===== src/rtl/axis_uart_tx_arbiter_if.sv =====
// Stream bundle for axis_uart_tx_arbiter: NUM_SRC byte sources in, one stream out to UART TX.
// slave is the arbiter's view; master is the surrounding sources + UART TX.
interface axis_uart_tx_arbiter_if #(
    parameter int unsigned NUM_SRC = 4,
    parameter int unsigned DATA_W  = 8
);
    logic [NUM_SRC*DATA_W-1:0] s_tdata;
    logic [NUM_SRC-1:0]        s_tvalid;
    logic [NUM_SRC-1:0]        s_tlast;
    logic [NUM_SRC-1:0]        s_tready;
    logic [DATA_W-1:0]         m_tdata;
    logic                      m_tvalid;
    logic                      m_tready;

    modport slave (
        input  s_tdata, s_tvalid, s_tlast, m_tready,
        output s_tready, m_tdata, m_tvalid
    );

    modport master (
        output s_tdata, s_tvalid, s_tlast, m_tready,
        input  s_tready, m_tdata, m_tvalid
    );
endinterface


===== src/rtl/axis_uart_tx_arbiter.sv =====
// Packet-level round-robin arbiter sharing one UART TX stream between NUM_SRC byte sources,
// with optional inter-packet idle gap and mid-packet stall release.
module axis_uart_tx_arbiter #(
    parameter int unsigned NUM_SRC       = 4,
    parameter int unsigned DATA_W        = 8,
    parameter int unsigned GAP_CYCLES    = 0,
    parameter int unsigned STALL_TIMEOUT = 0
) (
    input  logic                  aclk,
    input  logic                  aresetn,
    axis_uart_tx_arbiter_if.slave bus,
    output logic [NUM_SRC-1:0]    grant,
    output logic                  busy,
    output logic                  err_timeout
);
    localparam int unsigned SelW    = (NUM_SRC > 1) ? $clog2(NUM_SRC) : 1;
    localparam logic [SelW-1:0] LastSrc = SelW'(NUM_SRC - 1);
    localparam logic [15:0]   GapLast  = 16'(GAP_CYCLES - 1);
    localparam logic [15:0]   StallLim = 16'(STALL_TIMEOUT);

    typedef enum logic [1:0] {StIdle, StXfer, StGap} state_e;

    state_e             state_q, state_d;
    logic [SelW-1:0]    sel_q, sel_d;
    logic [SelW-1:0]    last_q, last_d;
    logic [NUM_SRC-1:0] grant_q, grant_d;
    logic [15:0]        gap_q, gap_d;
    logic [15:0]        stall_q, stall_d;
    logic               err_q, err_d;

    logic               pick_found;
    logic [SelW-1:0]    pick_idx;
    logic [SelW-1:0]    cand_idx;
    int unsigned        cand;
    logic [DATA_W-1:0]  tdata_sel;
    logic               tvalid_sel;
    logic               tlast_sel;
    logic               end_pkt;

    // Cyclic search starting one past the previous owner.
    always_comb begin
        pick_found = 1'b0;
        pick_idx   = '0;
        cand       = 0;
        cand_idx   = '0;
        for (int unsigned i = 1; i <= NUM_SRC; i++) begin
            cand = 32'(last_q) + i;
            if (cand >= NUM_SRC) cand = cand - NUM_SRC;
            cand_idx = SelW'(cand);
            if (!pick_found && bus.s_tvalid[cand_idx]) begin
                pick_found = 1'b1;
                pick_idx   = cand_idx;
            end
        end
    end

    always_comb begin
        tdata_sel  = '0;
        tvalid_sel = 1'b0;
        tlast_sel  = 1'b0;
        for (int unsigned i = 0; i < NUM_SRC; i++) begin
            if (sel_q == SelW'(i)) begin
                tdata_sel  = bus.s_tdata[i*DATA_W +: DATA_W];
                tvalid_sel = bus.s_tvalid[i];
                tlast_sel  = bus.s_tlast[i];
            end
        end
    end

    always_comb begin
        state_d      = state_q;
        sel_d        = sel_q;
        last_d       = last_q;
        grant_d      = grant_q;
        gap_d        = gap_q;
        stall_d      = stall_q;
        err_d        = 1'b0;
        end_pkt      = 1'b0;
        bus.m_tdata  = tdata_sel;
        bus.m_tvalid = 1'b0;
        bus.s_tready = '0;

        unique case (state_q)
            StIdle: begin
                if (pick_found) begin
                    sel_d            = pick_idx;
                    last_d           = pick_idx;
                    grant_d          = '0;
                    grant_d[pick_idx] = 1'b1;
                    stall_d          = '0;
                    state_d          = StXfer;
                end
            end
            StXfer: begin
                bus.m_tvalid = tvalid_sel;
                bus.s_tready = grant_q & {NUM_SRC{bus.m_tready}};
                if (tvalid_sel && bus.m_tready && tlast_sel) begin
                    end_pkt = 1'b1;
                end else if (STALL_TIMEOUT != 0) begin
                    // Only a missing source beat counts; UART backpressure never does.
                    if (tvalid_sel) begin
                        stall_d = '0;
                    end else if (stall_q + 16'd1 == StallLim) begin
                        end_pkt = 1'b1;
                        err_d   = 1'b1;
                    end else begin
                        stall_d = stall_q + 16'd1;
                    end
                end
                if (end_pkt) begin
                    grant_d = '0;
                    stall_d = '0;
                    gap_d   = '0;
                    state_d = (GAP_CYCLES != 0) ? StGap : StIdle;
                end
            end
            StGap: begin
                if (gap_q == GapLast) begin
                    gap_d   = '0;
                    state_d = StIdle;
                end else begin
                    gap_d = gap_q + 16'd1;
                end
            end
            default: state_d = StIdle;
        endcase
    end

    always_ff @(posedge aclk) begin
        if (!aresetn) begin
            state_q <= StIdle;
            sel_q   <= '0;
            last_q  <= LastSrc;
            grant_q <= '0;
            gap_q   <= '0;
            stall_q <= '0;
            err_q   <= 1'b0;
        end else begin
            state_q <= state_d;
            sel_q   <= sel_d;
            last_q  <= last_d;
            grant_q <= grant_d;
            gap_q   <= gap_d;
            stall_q <= stall_d;
            err_q   <= err_d;
        end
    end

    assign grant       = grant_q;
    assign busy        = (state_q != StIdle);
    assign err_timeout = err_q;
endmodule


===== src/flat_wrapper.sv =====
// flat-port wrapper written by rule: the top's interface ports become plain ports
module axis_uart_tx_arbiter_flat 
#(
    parameter int unsigned NUM_SRC       = 4,
    parameter int unsigned DATA_W        = 8,
    parameter int unsigned GAP_CYCLES    = 0,
    parameter int unsigned STALL_TIMEOUT = 0
)
  (aclk, aresetn, grant, busy, err_timeout, bus_s_tdata, bus_s_tvalid, bus_s_tlast, bus_m_tready, bus_s_tready, bus_m_tdata, bus_m_tvalid);
  axis_uart_tx_arbiter_if #(.NUM_SRC(NUM_SRC), .DATA_W(DATA_W)) bus_i ();
  input  logic aclk;
  input  logic aresetn;
  output logic [NUM_SRC-1:0] grant;
  output logic busy;
  output logic err_timeout;
  input wire logic [$bits(bus_i.s_tdata)-1:0] bus_s_tdata;
  input wire logic [$bits(bus_i.s_tvalid)-1:0] bus_s_tvalid;
  input wire logic [$bits(bus_i.s_tlast)-1:0] bus_s_tlast;
  input wire logic [$bits(bus_i.m_tready)-1:0] bus_m_tready;
  output wire logic [$bits(bus_i.s_tready)-1:0] bus_s_tready;
  output wire logic [$bits(bus_i.m_tdata)-1:0] bus_m_tdata;
  output wire logic [$bits(bus_i.m_tvalid)-1:0] bus_m_tvalid;
  assign bus_i.s_tdata = bus_s_tdata;
  assign bus_i.s_tvalid = bus_s_tvalid;
  assign bus_i.s_tlast = bus_s_tlast;
  assign bus_i.m_tready = bus_m_tready;
  assign bus_s_tready = bus_i.s_tready;
  assign bus_m_tdata = bus_i.m_tdata;
  assign bus_m_tvalid = bus_i.m_tvalid;
  axis_uart_tx_arbiter #(.NUM_SRC(NUM_SRC), .DATA_W(DATA_W), .GAP_CYCLES(GAP_CYCLES), .STALL_TIMEOUT(STALL_TIMEOUT)) u_core (.aclk(aclk), .aresetn(aresetn), .bus(bus_i), .grant(grant), .busy(busy), .err_timeout(err_timeout));
endmodule

===== config.mk =====
export PLATFORM = asap7
export DESIGN_NAME = axis_uart_tx_arbiter_flat
export DESIGN_NICKNAME = d
export VERILOG_FILES = /design/src/rtl/axis_uart_tx_arbiter_if.sv /design/src/rtl/axis_uart_tx_arbiter.sv /design/src/flat_wrapper.sv
export SDC_FILE = /design/constraint.sdc
export NUM_CORES = 1
export LEC_CHECK = 0
export BUFFER_PORTS_ARGS = -buffer_cell BUFx4_ASAP7_75t_R
export CORE_MARGIN = 1.2
export CORE_UTILIZATION = 45
export CORNER = WC
export DETAILED_ROUTE_END_ITERATION = 7
export PLACE_DENSITY = 0.9
export SLEW_MARGIN = 20
export SYNTH_ARGS = -nofsm -noshare
export SYNTH_HDL_FRONTEND = slang
export SYNTH_SLANG_ARGS = --single-unit

===== constraint.sdc =====
# times in ps, capacitances in fF
create_clock -name aclk -period 500 [get_ports aclk]
set_input_delay 50 -clock aclk [delete_from_list [all_inputs] [get_ports aclk]]
set_output_delay 50 -clock aclk [all_outputs]
set_load 1 [all_outputs]

===== asap7_excerpts/config.mk =====
# Some lines of asap7/config.mk
# A value set with ?= is a default, which the design's own settings replace.
export DONT_USE_CELLS          = *x1p*_ASAP7* *xp*_ASAP7*
export DONT_USE_CELLS          += SDF* ICG*
export IO_PLACER_H             ?= M4
export IO_PLACER_V             ?= M5
export MIN_ROUTING_LAYER       ?= M2
export MIN_CLK_ROUTING_LAYER   ?= M4
export MAX_ROUTING_LAYER       ?= M7

===== asap7_excerpts/tech.lef =====
# Some lines of asap7/lef/asap7_tech_1x_201209.lef
LAYER M1
  TYPE ROUTING ;
  DIRECTION VERTICAL ;
  PITCH 0.036 ;
  WIDTH 0.018 ;
END M1
LAYER M2
  TYPE ROUTING ;
  DIRECTION HORIZONTAL ;
  WIDTH 0.018 ;
  PITCH 0.045 0.036 ;
END M2
LAYER M3
  TYPE ROUTING ;
  DIRECTION VERTICAL ;
  PITCH 0.036 ;
  WIDTH 0.018 ;
END M3
LAYER M4
  TYPE ROUTING ;
  DIRECTION HORIZONTAL ;
  PITCH 0.048 ;
  WIDTH 0.024 ;
END M4
LAYER M5
  TYPE ROUTING ;
  DIRECTION VERTICAL ;
  PITCH 0.048 ;
  WIDTH 0.024 ;
END M5
LAYER M6
  TYPE ROUTING ;
  DIRECTION HORIZONTAL ;
  PITCH 0.064 ;
  WIDTH 0.032 ;
END M6
LAYER M7
  TYPE ROUTING ;
  DIRECTION VERTICAL ;
  PITCH 0.064 ;
  WIDTH 0.032 ;
  TYPE ROUTING ;
  DIRECTION VERTICAL ;
END M7
# Some lines of asap7/lef/asap7sc7p5t_28_R_1x_220121a.lef
SITE asap7sc7p5t
  CLASS CORE ;
  SIZE 0.054 BY 0.270 ;
END asap7sc7p5t

===== asap7_excerpts/setRC.tcl =====
# Some lines of asap7/setRC.tcl
# kohm/um and fF/um, for estimates until the routed wires are extracted.
set_layer_rc -layer M2 -resistance 4.62311E-02 -capacitance 1.84542E-01
set_layer_rc -layer M3 -resistance 3.63251E-02 -capacitance 1.53955E-01
set_layer_rc -layer M4 -resistance 2.03083E-02 -capacitance 1.89434E-01
set_layer_rc -layer M5 -resistance 1.93005E-02 -capacitance 1.71593E-01
set_layer_rc -layer M6 -resistance 1.18619E-02 -capacitance 1.76146E-01
set_layer_rc -layer M7 -resistance 1.25311E-02 -capacitance 1.47030E-01
set_wire_rc -signal -resistance 3.23151E-02 -capacitance 1.73323E-01
set_wire_rc -clock -resistance 5.13971E-02 -capacitance 1.44549E-01

===== asap7_excerpts/cells.lib =====
/* An excerpt, not the whole library; the values are those that the flow read. It holds, for a
   selection of cell families, the type with the most total area after synthesis of run 1. Some
   cells of the worst setup path after synthesis of run 1 are included. Some of that path's arcs
   have their delay table, in full. Of an arc's conditions, only those that set its delay on the
   path are kept. Units and nominal conditions, the same in each file, are given once. Everything
   else is left out. */
/* asap7/lib/NLDM/asap7sc7p5t_AO_RVT_SS_nldm_211120.lib.gz */
library (asap7sc7p5t_AO_RVT_SS_nldm_211120) {
  delay_model : table_lookup;
  capacitive_load_unit (1,ff);
  leakage_power_unit : "1pW";
  time_unit : "1ps";
  voltage_unit : "1V";
  nom_temperature : 100;
  nom_voltage : 0.63;
  operating_conditions (PVT_0P63V_100C) {
    process : 1;
    temperature : 100;
    voltage : 0.63;
  }
  lu_table_template (delay_template_7x7_x1) {
    variable_1 : input_net_transition;
    variable_2 : total_output_net_capacitance;
  }
  cell (AO21x1_ASAP7_75t_R) {
    area : 0.08748;
    leakage_power () {
      value : 1595.57;
    }
    pin (Y) {
      direction : output;
      function : "(A1 * A2) + (B)";
    }
    pin (A1) {
      direction : input;
      capacitance : 0.514506;
    }
    pin (A2) {
      direction : input;
      capacitance : 0.528252;
    }
    pin (B) {
      direction : input;
      capacitance : 0.529141;
    }
  }
  cell (AO32x1_ASAP7_75t_R) {
    area : 0.11664;
    pin (Y) {
      direction : output;
      function : "(A1 * A2 * A3) + (B1 * B2)";
      timing () {
        related_pin : "B1";
        timing_sense : positive_unate;
        timing_type : combinational;
        when : "(A1 * A2 * !A3 * B2)";
        cell_rise (delay_template_7x7_x1) {
          index_1 ("5, 10, 20, 40, 80, 160, 320");
          index_2 ("0.72, 1.44, 2.88, 5.76, 11.52, 23.04, 46.08");
          values ( \
            "32.9091, 39.0274, 49.4927, 68.5822, 105.593, 179.235, 326.334", \
            "34.4663, 40.7022, 51.1411, 70.1372, 107.161, 180.812, 327.904", \
            "37.7144, 43.8297, 54.2877, 73.396, 110.421, 184.07, 331.173", \
            "44.1145, 50.2219, 60.68, 79.8145, 116.867, 190.53, 337.643", \
            "54.5357, 60.8926, 71.5797, 90.8176, 127.884, 201.566, 348.688", \
            "69.0546, 75.7739, 86.7843, 106.297, 143.821, 217.404, 364.516", \
            "88.828, 96.3394, 107.97, 128.001, 165.307, 239.802, 386.571" \
          );
        }
      }
    }
    pin (A1) {
      direction : input;
      capacitance : 0.466978;
    }
    pin (A2) {
      direction : input;
      capacitance : 0.382854;
    }
    pin (A3) {
      direction : input;
      capacitance : 0.431154;
    }
    pin (B1) {
      direction : input;
      capacitance : 0.415392;
    }
    pin (B2) {
      direction : input;
      capacitance : 0.373094;
    }
  }
}
/* asap7/lib/NLDM/asap7sc7p5t_INVBUF_RVT_SS_nldm_220122.lib.gz */
library (asap7sc7p5t_INVBUF_RVT_SS_nldm_211120) {
  lu_table_template (delay_template_7x7_x1) {
    variable_1 : input_net_transition;
    variable_2 : total_output_net_capacitance;
  }
  cell (INVx1_ASAP7_75t_R) {
    area : 0.04374;
    pin (Y) {
      direction : output;
      function : "!A";
      timing () {
        related_pin : "A";
        timing_sense : negative_unate;
        timing_type : combinational;
        cell_fall (delay_template_7x7_x1) {
          index_1 ("5, 10, 20, 40, 80, 160, 320");
          index_2 ("0.72, 1.44, 2.88, 5.76, 11.52, 23.04, 46.08");
          values ( \
            "8.10077, 11.6397, 18.61, 32.5206, 60.4052, 116.053, 227.272", \
            "10.0385, 13.475, 20.5114, 34.4091, 62.2385, 117.783, 229.035", \
            "13.3213, 17.2632, 24.2587, 38.2193, 66.037, 121.527, 232.688", \
            "17.9629, 23.5335, 31.9242, 45.8725, 73.6283, 129.002, 240.03", \
            "24.2246, 32.2549, 44.0278, 61.344, 89.3587, 144.255, 254.776", \
            "32.7812, 43.8698, 60.0924, 84.6722, 119.795, 176.055, 286.655", \
            "43.8774, 59.4999, 82.2933, 116.631, 166.354, 236.966, 349.355" \
          );
        }
      }
    }
    pin (A) {
      direction : input;
      capacitance : 0.578766;
    }
  }
}
/* asap7/lib/NLDM/asap7sc7p5t_OA_RVT_SS_nldm_211120.lib.gz */
library (asap7sc7p5t_OA_RVT_SS_nldm_211120) {
  cell (OA21x2_ASAP7_75t_R) {
    area : 0.10206;
    leakage_power () {
      value : 2495.68;
    }
    pin (Y) {
      direction : output;
      function : "(A1 * B) + (A2 * B)";
    }
    pin (A1) {
      direction : input;
      capacitance : 0.513005;
    }
    pin (A2) {
      direction : input;
      capacitance : 0.542924;
    }
    pin (B) {
      direction : input;
      capacitance : 0.531608;
    }
  }
}
/* asap7/lib/NLDM/asap7sc7p5t_SEQ_RVT_SS_nldm_220123.lib */
library (asap7sc7p5t_SEQ_RVT_SS_nldm_220123) {
  cell (DFFHQNx1_ASAP7_75t_R) {
    area : 0.2916;
    leakage_power () {
      value : 3148.24;
    }
    pin (QN) {
      direction : output;
      function : "IQN";
    }
    pin (CLK) {
      direction : input;
      capacitance : 0.446638;
    }
    pin (D) {
      direction : input;
      capacitance : 0.524726;
    }
    ff (IQN,IQNN) {
      clocked_on : "CLK";
      next_state : "!D";
    }
  }
}
/* asap7/lib/NLDM/asap7sc7p5t_SIMPLE_RVT_SS_nldm_211120.lib.gz */
library (asap7sc7p5t_SIMPLE_RVT_SS_nldm_211120) {
  lu_table_template (delay_template_7x7_x1) {
    variable_1 : input_net_transition;
    variable_2 : total_output_net_capacitance;
  }
  cell (AND2x2_ASAP7_75t_R) {
    area : 0.08748;
    leakage_power () {
      value : 2258.46;
    }
    pin (Y) {
      direction : output;
      function : "(A * B)";
    }
    pin (A) {
      direction : input;
      capacitance : 0.447496;
    }
    pin (B) {
      direction : input;
      capacitance : 0.490388;
    }
  }
  cell (AND3x2_ASAP7_75t_R) {
    area : 0.10206;
    pin (Y) {
      direction : output;
      function : "(A * B * C)";
      timing () {
        related_pin : "B";
        timing_sense : positive_unate;
        timing_type : combinational;
        cell_rise (delay_template_7x7_x1) {
          index_1 ("5, 10, 20, 40, 80, 160, 320");
          index_2 ("1.44, 2.88, 5.76, 11.52, 23.04, 46.08, 92.16");
          values ( \
            "40.5943, 47.2088, 58.2989, 77.9354, 115.349, 189.374, 337.008", \
            "41.8986, 48.5361, 59.5982, 79.26, 116.703, 190.704, 338.342", \
            "44.3082, 50.9473, 62.0033, 81.6566, 119.11, 193.114, 340.756", \
            "49.2692, 55.7519, 66.7686, 86.4022, 123.823, 197.825, 345.47", \
            "58.1178, 64.8714, 76.0594, 95.763, 133.241, 207.255, 354.904", \
            "71.7569, 78.7302, 90.0931, 110.23, 148.069, 221.971, 369.606", \
            "91.465, 99.0156, 110.97, 131.344, 169.166, 243.528, 391.357" \
          );
        }
      }
    }
    pin (A) {
      direction : input;
      capacitance : 0.548068;
    }
    pin (B) {
      direction : input;
      capacitance : 0.509482;
    }
    pin (C) {
      direction : input;
      capacitance : 0.542222;
    }
  }
}

== Word level (Yosys, flattened, before mapping) ==
Index checks and enable logic that the tools add are counted.
Storage, ports and cells
  logic and storage cells: 100
  output and inout bits: 19
  memories kept: 0
  bits in latches: 0
  memory bits (read-only): 0
  RAM bits: 0
  bits in registers: 26
Cells by class
  muxes and demuxes: 48
  multiply operators: 0
  add/sub/neg operators: 9
  equal/unequal tests: 9
  bitwise gates (word level): 1
  reductions and logical operators: 18
  shift-type cells: 0
  div/mod/pow operators: 0
  order comparisons: 10
Operator list (count)
  $mux W16: 2
  $mux W8: 4
  $pmux W16 S2: 1
  $mux W2: 11
  $mux W1: 20
  $add A16 B1 Y16 const B: 1
  $eq A16 B16 Y1 const B: 1
  $lt A2 B3 Y1 const B: 5
  $mux W4: 3
  $ge A3 B3 Y1 const B: 3
  $bmux W1 S2: 4
  $pmux W4 S2: 1
  $sub A2 B1 Y2 const B: 4
  $add A2 B2 Y3 const B: 2
  $eq A2 B2 Y1 const B: 3
  $logic_and A1 B1 Y1: 6
  $ne A2 B1 Y1 const B: 3
  $pmux W2 S3: 1
  $reduce_and A3 Y1: 2
  $reduce_bool A2 Y1: 3
  $add A2 B3 Y4 const B: 1
  $and A4 B4 Y4: 1
  $eq A2 B1 Y1 const B: 2
  $ge A4 B3 Y1 const B: 1
  6 further kinds: 10

== Longest topological paths before layout ==
Gate-level depths: netlist of run 1.
  word-level depth: 21
  gate-level depth with buffers: 7
  mapped depth without buffers: 5

== Worst setup path before layout of run 1 ==
Ideal clock, no wire load.
  path kind: reg-to-reg
  start point: register u_core.sel_q[0]
  end point: register u_core.grant_q[1] (netlist: u_core.grant[1])
  buffers on the path: 2
  cell stages (with the launch flop): 8
  library setup time: 27.3 ps
  slack: 127.9 ps
  data required time: 472.7 ps
  arrival time: 344.8 ps
  path through: DFFHQNx1 > INVx1 > BUFx2 > AO21x1 > NAND3x1 > AND3x2 > AO32x1 > BUFx3
On the way
  cells in the longest elaborated chain, start to end: 11
  elaborated cells between the ends (all ways): 18
  classes of those cells: eq/ne (4); mux (10); reduce/logical (4)
RTL lines
  start, declared: RTL line axis_uart_tx_arbiter.sv:24  | logic [SelW-1:0] sel_q, sel_d;
  start signal, assigned: RTL line axis_uart_tx_arbiter.sv:140  | sel_q <= sel_d;
  $logic_not A2 Y1: RTL line axis_uart_tx_arbiter.sv:62  | if (sel_q == SelW'(i)) begin
  $mux W1 (4 in a row): RTL line axis_uart_tx_arbiter.sv:62
  $logic_and A1 B1 Y1: RTL line axis_uart_tx_arbiter.sv:97  | if (tvalid_sel && bus.m_tready && tlast_sel) begin
  $logic_and A1 B1 Y1 *: RTL line axis_uart_tx_arbiter.sv:97
  $mux W1 *: RTL line axis_uart_tx_arbiter.sv:97
  $mux W1 *: RTL line axis_uart_tx_arbiter.sv:83  | unique case (state_q)
  $ne A2 B1 Y1 (no source line) *
  $reduce_and A3 Y1 (no source line) *
  end signal, assigned: RTL line axis_uart_tx_arbiter.sv:142  | grant_q <= grant_d;
  end, declared: RTL line axis_uart_tx_arbiter.sv:26  | logic [NUM_SRC-1:0] grant_q, grant_d;
Every way passes the cells marked *; elsewhere a longest branch is shown, timed or not. The select of a mux whose other input is x is not followed.
A chain may end at the register's enable or synchronous reset.

== Worst setup path after layout of run 1 ==
  start point: register u_core.sel_q[0]
  end point: output port bus_m_tdata[7]
On the way
  cells in the longest elaborated chain, start to end: 5
  elaborated cells between the ends (all ways): 8
  classes of those cells: eq/ne (3); mux (4); reduce/logical (1)
RTL lines
  $logic_not A2 Y1: RTL line axis_uart_tx_arbiter.sv:62
  $mux W8 (3 in a row): RTL line axis_uart_tx_arbiter.sv:62
  $mux W8 *: RTL line axis_uart_tx_arbiter.sv:62
  end, declared: RTL line flat_wrapper.sv:21  | output wire logic [$bits(bus_i.m_tdata)-1:0] bus_m_tdata;
Every way passes the cells marked *; elsewhere a longest branch is shown, timed or not.

== The excerpt's cells in the synthesized netlist of run 1 ==
Cells by type
  DFFHQNx1: count 9, area of all instances 2.624 um^2
  AND2x2: count 26, area of all instances 2.274 um^2
  AO21x1: count 22, area of all instances 1.925 um^2
  OA21x2: count 11, area of all instances 1.123 um^2
  INVx1: count 12, area of all instances 0.525 um^2
  AO32x1: count 3, area of all instances 0.350 um^2
  AND3x2: count 1, area of all instances 0.102 um^2
  types not in the excerpt (20): count 48, area of all instances 4.680 um^2
  all cells: count 132, area of all instances 13.603 um^2

== Cell delays on the worst setup path before layout of run 1 ==
Ideal clock, no wire load.
Launch
  path kind: reg-to-reg
  clock arrival at the launching flip-flop: 0.0 ps
Arc by arc
  DFFHQNx1: arc CLK to QN, edge in and out rise to rise, slew at the input 0.0 ps, fanout 4, load capacitance 3.07 fF, cell delay 88.6 ps, output arrival 88.6 ps
  INVx1: arc A to Y, edge in and out rise to fall, slew at the input 61.4 ps, fanout 2, load capacitance 1.54 fF, cell delay 28.9 ps, output arrival 117.5 ps
  BUFx2: arc A to Y, edge in and out fall to fall, slew at the input 30.3 ps, fanout 10, load capacitance 5.07 fF, cell delay 47.2 ps, output arrival 164.7 ps
  AO21x1: arc A1 to Y, edge in and out fall to fall, slew at the input 32.4 ps, fanout 1, load capacitance 1.07 fF, cell delay 39.9 ps, output arrival 204.6 ps
  NAND3x1: arc C to Y, edge in and out fall to rise, slew at the input 18.8 ps, fanout 2, load capacitance 1.06 fF, cell delay 27.6 ps, output arrival 232.3 ps
  AND3x2: arc B to Y, edge in and out rise to rise, slew at the input 34.6 ps, fanout 4, load capacitance 1.79 fF, cell delay 49.5 ps, output arrival 281.8 ps
  AO32x1: arc B1 to Y, edge in and out rise to rise, slew at the input 25.3 ps, fanout 1, load capacitance 0.59 fF, cell delay 38.3 ps, output arrival 320.1 ps
  BUFx3: arc A to Y, edge in and out rise to rise, slew at the input 19.9 ps, fanout 1, load capacitance 0.52 fF, cell delay 24.7 ps, output arrival 344.8 ps
End of the path
  arrival time: 344.8 ps
  data required time: 472.7 ps
  slack: 127.9 ps

==> impl_metrics.json, run 1 <==
{
  "p_clk_share_pct": 16.7,
  "cts_max_path_buffers": 2,
  "hold_buffers": 0,
  "critical_path.cell_chain": "INVx1 -> BUFx2 -> AO21x1 -> OR2x2 -> OA21x2 -> BUFx4",
  "placedCellCount": 221,
  "globalRoute.totalOverflow": 0,
  "power.sequential.fraction_pct": 29.5,
  "max_clock_freq_ghz": 2.09,
  "cellLeakagePower_nw": 271,
  "cp.buffers_inverters": 3,
  "cp_launch_type": "flip-flop",
  "synth_cell_type_count": 27,
  "crit_fanout": 15,
  "period_minus_slack_ps": 478,
  "clock_tree.htree_level_count": 1,
  "worst_ep_arrival_time_ps": 428,
  "swShare_pct": 29.2,
  "drc_errors": 0,
  "critical_path.slowest_cell": "DFFHQNx1",
  "worst_hold_path_type": "in2reg",
  "design.core.area_um2": 28.0,
  "max-vdd-ir-drop_uv": 1980,
  "total_net_switching_power_mw": 0.0205,
  "layout_commonest_cell": "BUFx4",
  "post_route_cells_drive_above_1_share_pct": 63.1,
  "pwr_density_cell_nw_per_um2": 3460,
  "per_cell_routed_wire_length_um": 1.67,
  "dr_total_vias": 1366,
  "power.share.combinational_pct": 53.8,
  "root_buffer_cell": "BUFx2",
  "gp_congestion": 0.507,
  "cts-resized-gates": 0,
  "port_buffers": 60,
  "place.detailed.hpwl_um": 329,
  "result_of_the_run": "complete, no violations",
  "avgSynthCellArea_um2": 0.103,
  "routed_via_density": 6.07,
  "critical_path.endpoint_type": "output pin",
  "grt_pass1_wl_um": 587,
  "mostFrequentLayoutCells": "BUFx4, AND2x2, AO21x1",
  "start_util_pct": 48.6,
  "fin_skew_ps": 3.15,
  "die_width_um": 7.90,
  "largest_net_degree_at_the_start_of_global_routing": 17,
  "async_reset_ff_share_pct": 0,
  "grt_pass1_vias": 1320,
  "cells_after_synth": 132,
  "max_slew_margin_pct": 62.6,
  "worst_path_largest_cell_delay_ps": 109,
  "synth.top_cell.area_share_pct": 19.3,
  "diode_count": 0,
  "ys_dominant_reg_cell": "DFFHQNx1",
  "synthesis.nets": 175,
  "final_core_util_pct": 72.6,
  "finalHoldViolations": 0,
  "synth_top_cells_by_area": "DFFHQNx1, AND2x2, AO21x1, OA21x2, OR2x2",
  "aggregate_negative_setup_slack_ps": 0,
  "cts_num_sinks": 9,
  "cell_internal_pwr_mw": 0.0495,
  "worst-endpoint-required_ps": 450,
  "worst_skew_pair.late_latency_ps": 56,
  "tritoncts": "done",
  "mapped_cell_area_um2": 13.6,
  "worst_pin_slew_ps": 120,
  "detail_route.wirelength_um": 376,
  "yosysTopAreaCell": "DFFHQNx1",
  "portion_of_the_clock_cycle_consumed_by_the_worst_path_in_the_final_layout_pct": 95.7,
  "worst_path_dominant_cell_family": "buffers and inverters",
  "report.final.slew_viol_count": 0,
  "drt_pre_antenna_iters": 2,
  "setup.worst_path.class": "reg2out",
  "seq_area_frac_synth_pct": 19.3,
  "number_of_rows_created_at_floorplan": 19,
  "setup_viol_count_final": 0,
  "cts_made_buffers": 3,
  "detail-route-antenna-nets": 0,
  "die_area_um2": 62.4,
  "die_ht_um": 7.90,
  "rsz0062_at_grt": "no",
  "final_net_count": 231,
  "ys_ff_latch": 9,
  "clk_pin_slew_worst_paths_ps": 26,
  "max_cap_viol_count": 0,
  "yosysWarnings": 1,
  "drtIter0Drc": 5,
  "syn_to_final_growth_pct": 49.4,
  "layout.cells.non_filler": 225,
  "grt_util_all_layers_pct": 7.51,
  "io_pins": 62,
  "cts.repair_timing.setup_buffer_count": 0
}
[metal layers]
| layer | share of wire [%] | track usage [%] | wire length (µm) | up-vias |
|---|---|---|---|---|
| M3 | 45 | 15.5 | 169 | 97 |
| M5 | 3.5 | 1.96 | 13 | 0 |
| M1 | - | - | - | 557 |
| M6 | 0 | 0 | 0 | 0 |
| M2 | 34 | 15.8 | 129 | 692 |
| M4 | 17 | 3.28 | 64 | 20 |
| M7 | 0 | 0 | 0 | - |
[metrics by stage]
stage / worst slack [ps] / hold slack [ps] / cell area [µm²] / power, mW
after global placement: 98.7 / 105 / 20.0 / 0.0586
after detailed placement: 86.9 / 106 / 20.0 / 0.0591
after global routing: 2.48 / 44.6 / 20.3 / 0.0732
after floorplan: 128 / 93.8 / 13.6 / 0.0451
final: 21.6 / 47.6 / 20.3 / 0.0703
after CTS: 20.3 / 45.7 / 20.3 / 0.0706
[power groups by stage]
stage | Sequential [mW] | Combinational (mW) | Clock [mW]
floorplan | 0.0204 | 0.0248 | 0
global placement | 0.0212 | 0.0375 | 0
detailed placement | 0.0212 | 0.0379 | 0
CTS | 0.0207 | 0.0380 | 0.0119
global route | 0.0208 | 0.0397 | 0.0127
finish | 0.0207 | 0.0378 | 0.0117
[registers in the layout, summed over array words and instances, names as in the netlist]
register / cells
u_core.grant: 4
u_core.last_q: 2
u_core.sel_q: 2
u_core.state_q: 1
[synthesized netlist by cell type (all sizes together) (2+ instances only)]
cell type,n
AND2,26
AND3,7
AO21,22
AO221,2
AO32,3
AOI21,3
BUF,12
DFFHQN,9
INV,13
NAND2,3
OA21,11
OA211,2
OAI21,2
OR2,9
[worst paths after layout]
kind	slack, ps	cells past startpoint	startpoint	to
setup / recovery	22	6	u_core.sel_q[0]	bus_m_tdata[7]
hold / removal	48	2	aresetn	u_core.sel_q[0]
setup reg to reg	122	5	u_core.sel_q[0]	u_core.grant[2]
hold reg to reg	106	2	u_core.grant[3]	u_core.grant[3]
[cells by family (layout without fill, tap and decap cells)]
| group | count (synthesis) | in the layout | share of synthesized area (%) |
|---|---|---|---|
| simple gates | 50 | 50 | 33.3 |
| flops | 9 | 9 | 19.3 |
| compound gates | 47 | 47 | 35.3 |
| other cells | 1 | 1 | 0.322 |
| buf+inv | 25 | 80 | 11.8 |
[final cells by class]
cell class,instances,area (µm²)
Timing Repair Buffer,63,6.34
Tap cell,38,1.11
Clock buffer,4,0.292
Multi-Input combinational cell,97,9.33
Sequential cell,9,2.62
Fill cell,161,7.65
Inverter,13,0.583
Tie cell,1,0.0437
[worst reg2reg max path, delay by kind of cell (launching register included)]
| kind | cells | stage delay, ps |
|---|---|---|
| flops | 1 | 108 |
| simple gates | 2 | 119 |
| compound gates | 2 | 90 |
| buf+inv | 1 | 56 |
Power figures use the tool's default switching activity.
==> run 2, diff against run 1 <==
GPL_ROUTABILITY_DRIVEN = 0   (was unset)
REMOVE_ABC_BUFFERS = 1   (was unset)
clock period = 460 ps   (was 500 ps; I/O delays follow)
==> run 2 against run 1 <==
  * Core utilization unchanged
  * Clock skew increased by 0.10 ps
  * Clock power increased by 13%
  * Sequential power grew 5%
  * Wire length increased by 1.9%
  * Register-to-register slack got worse by 61 ps
  * Clock-buffer cell count is the same
  * Worst hold slack worse by 7.2 ps
  * Die area is the same
  * Via count increased by 0.15%
  * Combinational power increased by 10%
  * Critical endpoint is now bus_m_tvalid
  * Largest power group unchanged
==> impl_metrics.json, run 2 (synthesis gave the netlist of run 1 again) <==
{
  "start_util_pct": 48.6,
  "layout_commonest_cell": "BUFx4",
  "diode_count": 0,
  "setup.worst_path.class": "reg2out",
  "cts-resized-gates": 0,
  "max_clock_freq_ghz": 2.30,
  "result_of_the_run": "complete, no violations",
  "grt_pass1_wl_um": 585,
  "total_net_switching_power_mw": 0.0227,
  "cts_max_path_buffers": 2,
  "detail_route.wirelength_um": 383,
  "max-vdd-ir-drop_uv": 2450,
  "cp.buffers_inverters": 2,
  "report.final.slew_viol_count": 0,
  "drtIter0Drc": 24,
  "drc_errors": 0,
  "grt_util_all_layers_pct": 7.40,
  "largest_net_degree_at_the_start_of_global_routing": 22,
  "cp_launch_type": "flip-flop",
  "drt_pre_antenna_iters": 3,
  "timing.hold.worst.start": "aresetn",
  "dr_total_vias": 1368,
  "critical_path.endpoint_type": "output pin",
  "capture_endpoint_of_the_worst_hold_path": "u_core.sel_q[0]",
  "setup_viol_count_final": 0,
  "io_pins": 62,
  "clk_pin_slew_worst_paths_ps": 27,
  "syn_to_final_growth_pct": 49.4,
  "place_worst_setup_slack_ps": 65.3,
  "mostFrequentLayoutCells": "BUFx4, AND2x2, AO21x1",
  "hold_buffers": 0,
  "m4WireLength_um": 70,
  "final_net_count": 231,
  "die_area_um2": 62.4,
  "worst_skew_pair.late_latency_ps": 58,
  "crit_fanout": 21,
  "worst_pin_slew_ps": 112,
  "cts_num_sinks": 9,
  "routed_via_density": 6.08,
  "cellLeakagePower_nw": 271,
  "port_buffers": 60,
  "swShare_pct": 29.6,
  "timing.final.ws_setup_ps": 25.4,
  "max_cap_viol_count": 0,
  "cts_made_buffers": 3,
  "worst_path_dominant_cell_family": "buffers and inverters",
  "finalHoldViolations": 0,
  "rsz0062_at_grt": "no",
  "aggregate_negative_setup_slack_ps": 0,
  "number_of_rows_created_at_floorplan": 19,
  "tritoncts": "done",
  "design.core.area_um2": 28.0,
  "drt-m2-wl_um": 128,
  "power.sequential.fraction_pct": 28.5,
  "portion_of_the_clock_cycle_consumed_by_the_worst_path_in_the_final_layout_pct": 94.5,
  "die_width_um": 7.90,
  "p_clk_share_pct": 17.2,
  "clock_tree.htree_level_count": 1,
  "worst_ep_arrival_time_ps": 389,
  "worst_path_largest_cell_delay_ps": 82,
  "power.share.combinational_pct": 54.3,
  "root_buffer_cell": "BUFx2",
  "cell_internal_pwr_mw": 0.0538,
  "critical_path.cell_chain": "BUFx2 -> AND2x2 -> AO21x1 -> OA211x2 -> BUFx4",
  "place.detailed.hpwl_um": 328,
  "period_minus_slack_ps": 435,
  "detail-route-antenna-nets": 0,
  "worst_hold_path_type": "in2reg",
  "grt_pass1_vias": 1349,
  "max_slew_margin_pct": 64.9,
  "flip_flop_count_of_the_largest_register_after_layout": 4,
  "hold-path-cell-count": 2,
  "fin_skew_ps": 3.25,
  "detailroute.wirelength.m3_um": 170,
  "globalRoute.totalOverflow": 0,
  "whs_ps": 40.4,
  "post_route_cells_drive_above_1_share_pct": 63.1,
  "worst-endpoint-required_ps": 414,
  "crit-reg2reg-launch": "u_core.sel_q[0]",
  "cts.repair_timing.setup_buffer_count": 0,
  "r2r_cells": 6,
  "ff2ff_setup_slack_ps": 61,
  "pwr_density_cell_nw_per_um2": 3770,
  "capturing_point_of_the_worst_reg2reg_path": "u_core.grant[2]",
  "die_ht_um": 7.90,
  "per_cell_routed_wire_length_um": 1.70,
  "critical_path.slowest_cell": "DFFHQNx1"
}
## run 2: cell counts in the layout (fill, tap and decap cells not counted)
Identical to the previous run, type by type.
## run 2: through the flow
stage	total power, mW	instances	utilization (%)	cell area (µm²)
CTS	0.0769	225	72.6	20.3
finish	0.0767	225	72.6	20.3
global route	0.0794	225	72.6	20.3
global placement	0.0635	221	71.6	20.0
floorplan	0.0462	120	-	12.6
detailed placement	0.0643	221	71.6	20.0
## run 2: final cells by class
type,count,area (µm²)
Clock buffer,4,0.292
Fill cell,175,7.65
Inverter,13,0.583
Multi-Input combinational cell,97,9.33
Sequential cell,9,2.62
Tap cell,38,1.11
Tie cell,1,0.0437
Timing Repair Buffer,63,6.34
## run 2: power by group through the flow
stage               Combinational [mW]  Clock, mW  Sequential (mW)
finish                          0.0417     0.0132           0.0218
detailed placement              0.0418          0           0.0224
global route                    0.0436     0.0139           0.0219
global placement                0.0411          0           0.0224
CTS                             0.0419     0.0131           0.0218
floorplan                       0.0229          0           0.0233
## run 2: how the worst max path moves through the flow
stage / start / depth (start not counted) / endpoint
6_report: u_core.sel_q[0] / 5 / bus_m_tvalid
5_1_grt: u_core.sel_q[0] / 6 / bus_m_tdata[7]
4_1_cts: u_core.sel_q[0] / 6 / bus_m_tdata[1]
3_5_place_dp: u_core.sel_q[0] / 6 / u_core.grant[2]
3_3_place_gp: u_core.sel_q[0] / 6 / u_core.grant[2]
2_1_floorplan: u_core.sel_q[0] / 5 / u_core.grant[2]
## run 2: worst register-to-register path, stage delays in order (launching register included)
cell      delay (ps)
DFFHQNx1          81
BUFx2             70
AND2x2            47
AOI21x1           13
OR5x1             80
AND3x2            39
AO33x2            64
## run 2: layer usage
metal | share of wire, % | up-vias | GRT usage [%]
M5 | 3.7 | 0 | 2.24
M4 | 18 | 18 | 3.42
M2 | 33 | 679 | 15.3
M6 | 0 | 0 | 0
M3 | 44 | 114 | 15.1
M7 | 0 | - | 0
M1 | - | 557 | -
==> run 3, diff against run 2 <==
ABC_AREA = 1   (was unset)
BUFFER_PORTS_ARGS = -buffer_cell BUFx3_ASAP7_75t_R   (was -buffer_cell BUFx4_ASAP7_75t_R)
PLACE_DENSITY = 0.87   (was 0.9)
==> run 3 against run 2 <==
  * Worst setup slack lost 2.8 ps
  * Core utilization down 4.9 points
  * Register-to-register slack got worse by 38 ps
  * Cell area rose by 13%
  * Non-clock buffer count increased by 2
  * Clock skew is 0.25 ps higher
  * Cell count up 12%
  * Wire length grew 4.2%
  * Combinational power grew to 5.0 times the previous value
  * Synthesized cell count is 11% higher
  * Via count increased by 9.1%
==> impl_metrics.json, run 3 <==
{
  "synth_top_cells_by_area": "DFFHQNx1, NAND2x1, AOI21x1, NOR2x1, AO21x1",
  "portion_of_the_clock_cycle_consumed_by_the_worst_path_in_the_final_layout_pct": 95.1,
  "drc_errors": 0,
  "grt_pass1_wl_um": 630,
  "m4WireLength_um": 60,
  "setup_viol_count_final": 0,
  "yosysWarnings": 1,
  "hold-path-cell-count": 2,
  "flip_flop_count_of_the_largest_register_after_layout": 4,
  "placedCellCount": 248,
  "final_net_count": 254,
  "worst_pin_slew_ps": 109,
  "layout_commonest_cell": "BUFx3",
  "diode_count": 0,
  "per_cell_routed_wire_length_um": 1.58,
  "port_buffers": 60,
  "max_slew_margin_pct": 65.8,
  "cellLeakagePower_nw": 272,
  "globalRoute.totalOverflow": 0,
  "capture_endpoint_of_the_worst_hold_path": "u_core.sel_q[1]",
  "root_buffer_cell": "BUFx2",
  "ys_dominant_reg_cell": "DFFHQNx1",
  "max_clock_freq_ghz": 2.29,
  "setup.worst_path.class": "reg2reg",
  "ys_ff_latch": 9,
  "synth.top_cell.area_share_pct": 16.0,
  "crit-reg2reg-launch": "u_core.last_q[0]",
  "capturing_point_of_the_worst_reg2reg_path": "u_core.grant[3]",
  "mapped_cell_area_um2": 16.4,
  "finalHoldViolations": 0,
  "dr_total_vias": 1493,
  "drtIter0Drc": 10,
  "worst_hold_path_type": "in2reg",
  "die_width_um": 8.45,
  "final_core_util_pct": 67.8,
  "rsz0062_at_grt": "no",
  "mostFrequentLayoutCells": "BUFx3, NAND2x1, INVx1",
  "detail-route-antenna-nets": 0,
  "cts.repair_timing.setup_buffer_count": 0,
  "worst_ep_arrival_time_ps": 471,
  "drt_pre_antenna_iters": 3,
  "design.core.area_um2": 34.0,
  "die_area_um2": 71.3,
  "detailroute.wirelength.m3_um": 155,
  "place_worst_setup_slack_ps": 16.0,
  "max_cap_viol_count": 0,
  "cp_launch_type": "flip-flop",
  "largest_net_degree_at_the_start_of_global_routing": 11,
  "die_ht_um": 8.45,
  "yosysTopAreaCell": "DFFHQNx1",
  "r2r_cells": 12,
  "ff2ff_setup_slack_ps": 23,
  "report.final.slew_viol_count": 0,
  "timing.final.ws_setup_ps": 22.6,
  "start_util_pct": 48.4,
  "cts_made_buffers": 3,
  "post_route_cells_drive_above_1_share_pct": 46.7,
  "pwr_density_cell_nw_per_um2": 11500,
  "syn_to_final_growth_pct": 40.1,
  "avgSynthCellArea_um2": 0.113,
  "layout.cells.non_filler": 252,
  "critical_path.endpoint_type": "flip-flop",
  "crit_fanout": 10,
  "whs_ps": 15.9,
  "aggregate_negative_setup_slack_ps": 0,
  "number_of_rows_created_at_floorplan": 21,
  "io_pins": 62,
  "timing.hold.worst.start": "aresetn",
  "worst-endpoint-required_ps": 494,
  "fin_skew_ps": 3.50,
  "netlist_top_cells_count": "NAND2x1, INVx1, NOR2x1, AOI21x1, AO21x1",
  "cts_num_sinks": 9,
  "nFillCells": 203,
  "drt-m2-wl_um": 166,
  "worst_skew_pair.late_latency_ps": 57,
  "max-vdd-ir-drop_uv": 3000,
  "yosys.cell_count.top_type": "NAND2x1",
  "result_of_the_run": "complete, no violations",
  "cts_max_path_buffers": 2,
  "async_reset_ff_share_pct": 0,
  "grt_util_all_layers_pct": 6.88,
  "clock_tree.htree_level_count": 1,
  "clk_pin_slew_worst_paths_ps": 27,
  "synth_cell_type_count": 26,
  "period_minus_slack_ps": 437,
  "grt_pass1_vias": 1403,
  "seq_area_frac_synth_pct": 16.0,
  "cells_after_synth": 146,
  "place.detailed.hpwl_um": 345,
  "tritoncts": "done",
  "routed_via_density": 5.92,
  "detail_route.wirelength_um": 399
}
==> run 3: worst max-delay path: stages (launching register included) <==
cell,delay [ps]
DFFHQNx1,89
BUFx6f,45
INVx3,23
NAND2x1,27
NAND2x2,28
NOR2x2,27
NOR2x2,26
AOI21x1,19
NAND2x1,37
NOR2x2,31
INVx2,23
NAND2x1,17
AOI21x1,20
==> run 3: routing by layer <==
layer	share of wire, %	vias to the layer above	global-route usage [%]
M7	0	-	0
M6	0	0	0
M5	4.3	0	1.93
M4	15	15	3.10
M3	39	94	12.8
M2	42	765	15.8
M1	-	619	-
==> run 3: worst max path at each step <==
stage                      from              end  cells past startpoint
2_1_floorplan  u_core.last_q[0]  u_core.grant[3]                     10
3_3_place_gp   u_core.last_q[0]  u_core.grant[3]                     12
3_5_place_dp   u_core.last_q[0]  u_core.grant[3]                     11
4_1_cts         u_core.sel_q[0]   bus_m_tdata[5]                      5
5_1_grt        u_core.last_q[0]  u_core.grant[3]                     12
6_report       u_core.last_q[0]  u_core.grant[3]                     12
==> run 3: layout make-up <==
class / count / area (µm²) / share of cell area [%]
Timing Repair Buffer: 65 / 5.70 / 24.7
Tap cell: 42 / 1.22 / 5.32
Tie cell: 1 / 0.0437 / 0.190
Sequential cell: 9 / 2.62 / 11.4
Multi-Input combinational cell: 111 / 12.2 / 52.9
Clock buffer: 4 / 0.292 / 1.27
Inverter: 20 / 0.962 / 4.18
==> run 3: what timing repair did <==
action | in CTS | in global routing
hold buffers | 0 | 0
endpoints found under the setup margin | 0 | 5
gates resized for setup | 0 | 3
==> run 3: logic make-up (layout without fill, tap and decap cells) <==
kind of cell	Yosys count	count (layout)	share of synthesized area (%)
AND/OR/NAND/NOR	61	61	37.1
AO/OA/AOI/OAI	49	49	35.3
buffers and inverters	25	89	10.4
flip-flops	9	9	16.0
other	1	1	0.266
XOR/XNOR	1	1	0.975
==> run 3: per-stage QoR <==
step	total power, mW	instance area, µm²
after floorplan	0.199	15.7
after global placement	0.249	22.6
after detailed placement	0.251	22.6
after CTS	0.264	22.9
after global routing	0.278	23.0
final	0.264	23.0
==> run 3: power by group <==
| part | internal [mW] | switching (mW) |
|---|---|---|
| sequential | 0.0338 | 0.00835 |
| combinational | 0.0961 | 0.113 |
| clock | 0.00683 | 0.00619 |
| total | 0.137 | 0.127 |
